--- config.mk ---
export PLATFORM = asap7
export DESIGN_NAME = sdram_port_arbiter
export DESIGN_NICKNAME = d
export VERILOG_FILES = /design/src/rtl/sdram_port_arbiter.sv
export SDC_FILE = /design/constraint.sdc
export NUM_CORES = 1
export LEC_CHECK = 0
export BUFFER_PORTS_ARGS = -buffer_cell BUFx4_ASAP7_75t_R
export CAP_MARGIN = 10
export CELL_PAD_IN_SITES_DETAIL_PLACEMENT = 1
export CELL_PAD_IN_SITES_GLOBAL_PLACEMENT = 2
export CORE_MARGIN = 2
export CORE_UTILIZATION = 22
export CORNER = TC
export CTS_BUF_LIST = BUFx8_ASAP7_75t_R
export DETAILED_ROUTE_END_ITERATION = 10
export PLACE_DENSITY = 0.89
export SYNTH_ARGS = -nofsm -noshare
export SYNTH_HDL_FRONTEND = slang
export SYNTH_SLANG_ARGS = --single-unit
--- constraint.sdc ---
# times in ps, capacitances in fF
create_clock -name clk -period 350 [get_ports clk]
set_input_delay 17.5 -clock clk [delete_from_list [all_inputs] [get_ports clk]]
set_output_delay 17.5 -clock clk [all_outputs]
set_load 1 [all_outputs]
--- src/rtl/sdram_port_arbiter.sv ---
// sdram_port_arbiter: round-robin share of the SDRAM controller port with in-order burst ownership routing
module sdram_port_arbiter #(
  parameter int NUM_PORTS         = 2,
  parameter int BUS_WIDTH         = 8,
  parameter int PORT_ADDRESS_BITS = 21,
  parameter int BURST_LENGTH      = 8,
  parameter int OWNER_DEPTH       = 4
) (
  input  logic                                   clk,
  input  logic                                   rst,
  input  logic [NUM_PORTS-1:0]                   req,
  input  logic [NUM_PORTS-1:0]                   wren,
  input  logic [NUM_PORTS*PORT_ADDRESS_BITS-1:0] address,
  input  logic [NUM_PORTS*BUS_WIDTH-1:0]         wdata,
  output logic [NUM_PORTS-1:0]                   ready,
  output logic [NUM_PORTS-1:0]                   valid,
  output logic [BUS_WIDTH-1:0]                   rdata,
  output logic [2:0]                             offset,
  output logic                                   ctrl_req,
  output logic                                   ctrl_wren,
  output logic [PORT_ADDRESS_BITS-1:0]           ctrl_address,
  output logic [BUS_WIDTH-1:0]                   ctrl_to_mem,
  input  logic                                   ctrl_ready,
  input  logic                                   ctrl_valid,
  input  logic [2:0]                             ctrl_offset,
  input  logic [BUS_WIDTH-1:0]                   ctrl_from_mem,
  output logic                                   protocol_error
);
  localparam int PW = $clog2(NUM_PORTS);
  localparam int BW = $clog2(BURST_LENGTH);
  localparam int AW = $clog2(OWNER_DEPTH);
  localparam int CW = $clog2(OWNER_DEPTH + 1);
  logic [PW-1:0] rr_ptr, grant, head, first;
  logic [PW:0] sum;
  logic [PW-1:0] owner_q [OWNER_DEPTH];
  logic [AW-1:0] wr_ptr, rd_ptr;
  logic [CW-1:0] count;
  logic [BW-1:0] beat_cnt;
  logic [2*NUM_PORTS-1:0] req2;
  logic [NUM_PORTS-1:0] rot;
  logic accept, beat, pop;
  // requests rotated so bit 0 is the rr_ptr port; lowest set bit wins
  always_comb begin
    req2 = {req, req} >> rr_ptr;
    rot = req2[NUM_PORTS-1:0];
    first = '0;
    for (int p = NUM_PORTS - 1; p >= 0; p--)
      if (rot[p]) first = PW'(p);
    sum = (PW+1)'(rr_ptr) + (PW+1)'(first);
    grant = sum >= (PW+1)'(NUM_PORTS) ? PW'(sum - (PW+1)'(NUM_PORTS)) : PW'(sum);
    head = owner_q[rd_ptr];
    ctrl_req = |req && count < CW'(OWNER_DEPTH);
    accept = ctrl_req && ctrl_ready;
    ready = accept ? NUM_PORTS'(1) << grant : '0;
    beat = ctrl_valid && count != '0;
    pop = beat && beat_cnt == BW'(BURST_LENGTH - 1);
    valid = beat ? NUM_PORTS'(1) << head : '0;
    ctrl_wren = 1'b0;
    ctrl_address = '0;
    ctrl_to_mem = '0;
    for (int p = 0; p < NUM_PORTS; p++) begin
      if (PW'(p) == grant) begin
        ctrl_wren = wren[p];
        ctrl_address = address[p*PORT_ADDRESS_BITS +: PORT_ADDRESS_BITS];
      end
      if (PW'(p) == head) ctrl_to_mem = wdata[p*BUS_WIDTH +: BUS_WIDTH];
    end
    rdata = ctrl_from_mem;
    offset = ctrl_offset;
  end
  always_ff @(posedge clk) begin
    if (rst) begin
      rr_ptr <= '0;
      wr_ptr <= '0;
      rd_ptr <= '0;
      count <= '0;
      beat_cnt <= '0;
      protocol_error <= 1'b0;
    end else begin
      if (accept) begin
        owner_q[wr_ptr] <= grant;
        wr_ptr <= wr_ptr + 1'b1;
        rr_ptr <= grant == PW'(NUM_PORTS - 1) ? '0 : grant + 1'b1;
      end
      if (pop) rd_ptr <= rd_ptr + 1'b1;
      count <= count + CW'(accept) - CW'(pop);
      if (beat) beat_cnt <= pop ? '0 : beat_cnt + 1'b1;
      if (ctrl_valid && count == '0) protocol_error <= 1'b1;
    end
  end
endmodule

[Word level (Yosys, flattened, before mapping)]
Memory sizes are Yosys's and may differ from the RTL's. A register that Yosys moved wholly into a read port is not among the register bits.
Cells that the tools add are included.
Storage, ports and cells
  register bits after elaboration: 12
  bits in writable memories: 4
  output and inout bits: 47
  word-level logic and storage cells: 44
  memories: 1
Cells by class
  $add $sub $neg: 8
  order comparisons: 2
  equal/unequal tests: 1
  shift operators: 3
  muxes and demuxes: 15
  reduce and logical (&&, ||, !) cells: 8
Memories
  owner_q: words 4, width 1, read ports 1, clocked after memory_dff 1, write ports 1, line 35  | logic [PW-1:0] owner_q [OWNER_DEPTH];
Operators by type and width (number)
  2-to-1 mux 21 bit: 1
  2-to-1 mux 1 bit: 8
  2-to-1 mux 2 bit: 4
  2-to-1 mux 8 bit: 1
  logical AND 1 bit: 5
  adder 2 x 1 -> 2 bit (second input constant): 2
  << shifter 1 x 1 -> 2 bit (first input constant): 2
  right shift 4 x 1 -> 2 bit: 1
  adder 3 x 1 -> 3 bit: 1
  adder 3 x 1 -> 3 bit (second input constant): 1
  == test 3 bit (second input constant): 1
  logical NOT 3 bit: 1
  less-than comparator 3 bit (second input constant): 1
  2-to-1 mux 3 bit: 1
  nonzero test 3 bit: 1
  subtractor 3 x 1 -> 3 bit: 1
  adder 1 x 1 -> 2 bit: 1
  greater-or-equal comparator 2 bit (second input constant): 1
  OR reduction 2 bit: 1
  adder 1 bit (second input constant): 1
  subtractor 1 bit (second input constant): 1

[Depth between registers and ports, before layout]
Gate-level depths: netlist of run 1.
  depth in word-level cells: 8
  gate-level depth with buffers: 9
  depth with buffers taken out: 7

[Least setup slack after synthesis of run 1]
OpenSTA, ideal clock, no wires.
  kind: register to register
  start: reg count[1]
  end: reg count[2]
  setup time: 20.1 ps
  arrival: 270.8 ps
  slack: 59.1 ps
  cell stages (with the launch flop): 10
  buffers on the path: 2
  cells stage by stage: DFFHQNx1 > AND3x2 > OR3x1 > BUFx6f > OR2x2 > BUFx6f > AOI21x1 > FAx1 > MAJx2 > NOR2x1
On the way
  cells in the longest elaborated chain, start to end: 5
  elaborated cells between the ends (all ways): 8
RTL lines
  start, declared: line 37  | logic [CW-1:0] count;
  start signal, assigned: line 86  | count <= count + CW'(accept) - CW'(pop);
  less-than comparator 3 bit: line 52  | ctrl_req = |req && count < CW'(OWNER_DEPTH);
  logical AND 1 bit: line 52
  logical AND 1 bit: line 53  | accept = ctrl_req && ctrl_ready;
  adder 3 x 1 -> 3 bit: line 86
  subtractor 3 x 1 -> 3 bit *: line 86
Every way passes the cells marked *; elsewhere a longest branch is shown, timed or not.
A chain may end at the register's enable or synchronous reset.

[Worst setup path in the final report of run 1]
  start: reg count[2]
  end: reg count[1]
Same word-level chain as after synthesis.

==> run metrics, run 1 <==
status completed; clock slew at reported path FFs ~15 ps; synthesis-stage register bit count 18; wire per inst approximately 2.0 um; Inserted Clock Buffers 3; CP Capture Type register; Distinct cells, synth 26; Crit Path Max Fanout 7; DR iter-0 viols 9; Worst setup SP type register; PwrDens 8640 nW/um^2; total of fill cells in the finished design 531; Util after Layout 0.360; Comb power frac 0.475; maxcap violations 0; # setup viols final 0; final wirelength 644 um; vias per inst approximately 5.4; slowest cell delay on critical path 68 ps; clock latency on the worst-skew pair ~44 ps; share of cells above drive strength 1 0.623; number of setup buffers added after CTS 0; part of the Yosys area used for sequential elements 0.269; Vias between 1500 and 2000; leading cell type in the layout, fill and taps excluded BUFx4; RePlAce Congestion 0.528; clock share of power 0.219; Clock Skew 1.81 ps; IO Pins roughly 120; synthesized cell area 19.5 sq um; min-delay worst type in -> reg; pin slew with the least headroom to its limit ~94 ps; vias in the first global route roughly 1900; starting density of the core 0.227; type of the worst setup path reg -> reg; clk buf depth 2; final net count 339; Final HPWL DP 567 um; post-route minimum period 297 ps; RSZ-0062 raised after global routing no; cell taking the most area after synthesis DFFHQNx1; ys async rst share 0; Sw Ratio 0.264; Die W 13.4 um; DRC 0; total core area around 86 sq um; Die Footprint ~180 sq um; fmax 3370 MHz; most frequent cells in the layout BUFx4 (101), AO21x1 (33), AND2x2 (30); Adder-Cell Fraction of Synth Area 0.0307; simple-gate share of the synthesized area 0.288; top_reg_cell synth DFFHQNx1; LEAKAGE 0.0286 uW; clk sink count 18; post-synthesis xor/xnor area fraction 0.0329; Seq pwr share 0.306; Max-Slew Margin vs Limit 0.706; Antenna Diode Count 0; NetSw 70.5 uW; largest net degree at the start of global routing 27; Final Hold Vio Count 0; area share of the leading cell type in the synthesized netlist 0.269; Pint 196 uW; Max Slew Vio Count 0; Fin Setup TNS 0 ps; top post-synthesis cells by area DFFHQNx1 (27%), AO21x1 (15%), AND2x2 (13%); GRT Total Usage 0.0429; post-synthesis net count around 250; synth warn 1; Die Ht between 10 and 15 um; Synth Instances 175; Compound-Gate Fraction of Synth Area 0.262; period utilisation layout 0.848; Critical Path AT 329 ps; largest family of logic cells by synthesized area simple AND/OR/NAND/NOR gates; mean cell area of the mapped netlist 0.111 sq um; Peak supply drop 1.93 mV; global-route wire length before repair 984 um; worst-path cell chain AND3x2, OR3x1, OR2x2, AOI21x1, FAx1, NOR2x1; H-tree levels 1; Buffers on Ports 101; Critical Path RT 382 ps; Pre-antenna DRT Iters 2; Root Buffer Master BUFx8; CTS tree done; slowest CP cell DFFHQNx1; grt ovf 0; Rows 34; Final ANT Viol Nets 0; Area Overhead vs Synth 58.2%
through the flow:
step / cell area, sq um / setup slack [ps] / power (uW) / std cells / hold WS (ps)
after CTS: 30.8 / 52.1 / 270 / 328 / 8.14
after floorplan: 19.5 / 59.1 / 158 / 175 / 13.0
final: 30.8 / 53.2 / 267 / 328 / 8.00
after global routing: 30.8 / 40.1 / 277 / 328 / 9.33
after detailed placement: 30.1 / 49.6 / 212 / 323 / 35.0
after global placement: 30.1 / 53.7 / 211 / 323 / 35.0
what timing repair did:
item	in CTS	in global routing
hold buffers	1	0
endpoints found under the hold margin	3	0
resized for setup	0	0
power by group through the flow:
stage          clock network, uW  registers (uW)  logic, uW
6_report                    58.4            81.6        127
5_1_grt                     61.1            82.1        134
4_1_cts                     59.1            81.7        129
3_5_place_dp                   0            83.6        128
3_3_place_gp                   0            83.5        127
2_1_floorplan                  0            82.9       74.6
cell usage after synthesis (all sizes together) (4+ instances only):
master  count
AND2       30
NAND2       9
AO21       33
BUF        21
OA211       4
OA21       12
AND3        8
OR3         5
DFFHQN     18
INV        13
worst max-delay path: cells and delay by family, from the launching register on:
family	cells	cell delay [ps]
compound gates	1	18
flops	1	68
fa+ha+maj	1	54
simple gates	4	143
routing by layer:
layer / vias to the layer above / track usage / share of wire / routed length (um)
M1: 744 / - / - / -
M4: 64 / 0.0505 / 0.22 / 144
M6: 0 / 0.00102 / 0 / 0
M7: - / 0 / 0 / 0
M3: 133 / 0.0680 / 0.35 / 225
M2: 835 / 0.0719 / 0.32 / 209
M5: 6 / 0.0260 / 0.099 / 64
cell families after synthesis:
kind of cell | count (synthesis)
AND/OR/NAND/NOR | 62
XOR/XNOR | 4
flip-flops | 18
buffers and inverters | 34
AO/OA/AOI/OAI | 53
adder cells (fa/ha/maj) | 4
path summary, 6_finish.rpt:
| path | end | slack [ps] | startpoint | cells after the start |
|---|---|---|---|---|
| min reg2reg | rr_ptr | 63 | rr_ptr | 1 |
| max reg2reg | count[1] | 53 | count[2] | 6 |
| min | rr_ptr | 8 | rst | 3 |
| max | count[1] | 53 | count[2] | 6 |
cell type report:
class	count	area [sq um]	area share
timing repair buffer	102	10.4	0.337
clock buffer	4	0.700	0.0227
sequential	18	5.25	0.170
multi-input combinational	123	12.0	0.388
inverter	13	0.569	0.0184
tap	68	1.98	0.0643
No activity file was read; power rests on OpenSTA's default activity.
==> run 2: changes to the inputs <==
clock period = 300 ps   (was 350 ps; I/O delays follow)
==> run 2 against run 1 <==
Effect of this change: combinational power increased by 19%; non-clock buffer count increased by 5; register-to-register slack lost 16 ps; die area is the same; clock power rose by 15%; first-iteration DRC count is 33% higher; design area grew 1.4%; hold slack got worse by 1.5 ps; sequential share of layout area shrank 0.24 points.
==> run metrics, run 2 (synthesis results as in run 1) <==
status completed; Pre-antenna DRT Iters 2; vias in the first global route 1919; grt ovf 0; Antenna Diode Count 0; leading cell type in the layout, fill and taps excluded BUFx4; # setup viols final 0; Critical Path AT roughly 270 ps; Final ANT Viol Nets 0; type of the worst setup path reg -> out; CP Capture Type output pin; RePlAce Congestion 0.525; global-route wire length before repair 976 um; CTS tree done; wire per inst 1.91 um; final net count 344; Final Hold Vio Count 0; critical path's top delay family simple AND/OR/NAND/NOR gates; DRC 0; final wirelength 636 um; maxcap violations 0; Peak supply drop 2.61 mV; Tot Pwr 312 uW; most frequent cells in the layout BUFx4 (101), AO21x1 (33), AND2x2 (30); GRT Total Usage 0.0423; DR iter-0 viols 12; Max-Slew Margin vs Limit 0.713; Clock Skew about 1.5 ps; placed inst area 30.5 sq um; RSZ-0062 raised after global routing no; vias per inst 5.50; min-delay worst type in -> reg; Final HPWL DP about 570 um; Area Overhead vs Synth 60.4%; largest net degree at the start of global routing 27; H-tree levels 1; Vias between 1500 and 2000; clock slew at reported path FFs about 14 ps; Root Buffer Master BUFx8; Die Footprint 180 sq um; fmax 3520 MHz; Rows 34; design area around 31 sq um; clk sink count 18; total core area 85.8 sq um; Critical Path RT 285 ps; LEAKAGE 0.0295 uW; slowest CP cell DFFHQNx1; clk buf depth 2; number of setup buffers added after CTS 0; pin slew with the least headroom to its limit approximately 90 ps; post-route minimum period approximately 280 ps; Inserted Clock Buffers 3; IO Pins roughly 120; worst-path cell chain NAND2x1, OA211x2, NOR2x1, AND3x1, BUFx4; PwrDens about 10000 nW/um^2; Bufs and invs on worst path 1; Worst setup SP type register; Crit Path Max Fanout 10; Reg2Reg Setup Slack 37 ps; starting density of the core 0.227; slowest cell delay on critical path 64 ps; share of cells above drive strength 1 0.630; total of fill cells in the finished design between 500 and 600; Die Ht 13.4 um; Buffers on Ports 101; Max Slew Vio Count 0; Fin Setup TNS 0 ps; clock latency on the worst-skew pair 44 ps; Die W 13.4 um; period utilisation layout 0.946
-- run 2: cell count changes in the layout (fill, tap and decap cells not counted) --
cell	previous run	this run
BUFx3	0	5
-- run 2: final cells by class --
type | instances | area (sq um) | share of cell area
Timing Repair Buffer | 107 | 10.8 | 0.346
Sequential cell | 18 | 5.25 | 0.168
Clock buffer | 4 | 0.700 | 0.0224
Multi-Input combinational cell | 123 | 12.0 | 0.382
Inverter | 13 | 0.569 | 0.0182
Tap cell | 68 | 1.98 | 0.0634
-- run 2: where the power goes --
| part | switching (uW) | internal [uW] | total (uW) |
|---|---|---|---|
| clock | 22.3 | 45.1 | 67.4 |
| combinational | 53.2 | 97.8 | 151 |
| sequential | 6.04 | 87.7 | 93.8 |
| total | 81.6 | 231 | 312 |
-- run 2: routing by layer --
| layer | share of wire | vias up | global-route usage | wire length, um |
|---|---|---|---|---|
| M3 | 0.35 | 148 | 0.0665 | 222 |
| M5 | 0.086 | 6 | 0.0208 | 55 |
| M2 | 0.32 | 860 | 0.0730 | 206 |
| M7 | 0 | - | 0 | 0 |
| M6 | 0 | 0 | 0.00102 | 0 |
| M1 | - | 754 | - | - |
| M4 | 0.24 | 65 | 0.0527 | 150 |
-- run 2: worst paths after layout --
kind	from	end	cells past startpoint
min reg2reg	rr_ptr	rr_ptr	1
min	rst	count[1]	3
max	register	valid[0]	5
max reg2reg	beat_cnt[0]	count[1]	6
-- run 2: what timing repair did --
| item | 4_1_cts | 5_1_grt |
|---|---|---|
| endpoints found under the hold margin | 3 | 0 |
| gates resized for setup | 0 | 0 |
| hold buffers | 1 | 0 |
-- run 2: tightest hold or removal path, stage by stage --
cell    delay, ps
BUFx2          14
BUFx4          25
NOR2x1          9
-- run 2: metrics by stage --
step	std cells	setup slack, ps	hold slack [ps]	util
2_1_floorplan	175	9.06	10.5	-
3_3_place_gp	328	36.1	30.0	0.356
3_5_place_dp	328	32.0	30.0	0.356
4_1_cts	333	13.8	6.41	0.365
5_1_grt	333	6.45	7.66	0.365
6_report	333	16.2	6.50	0.365
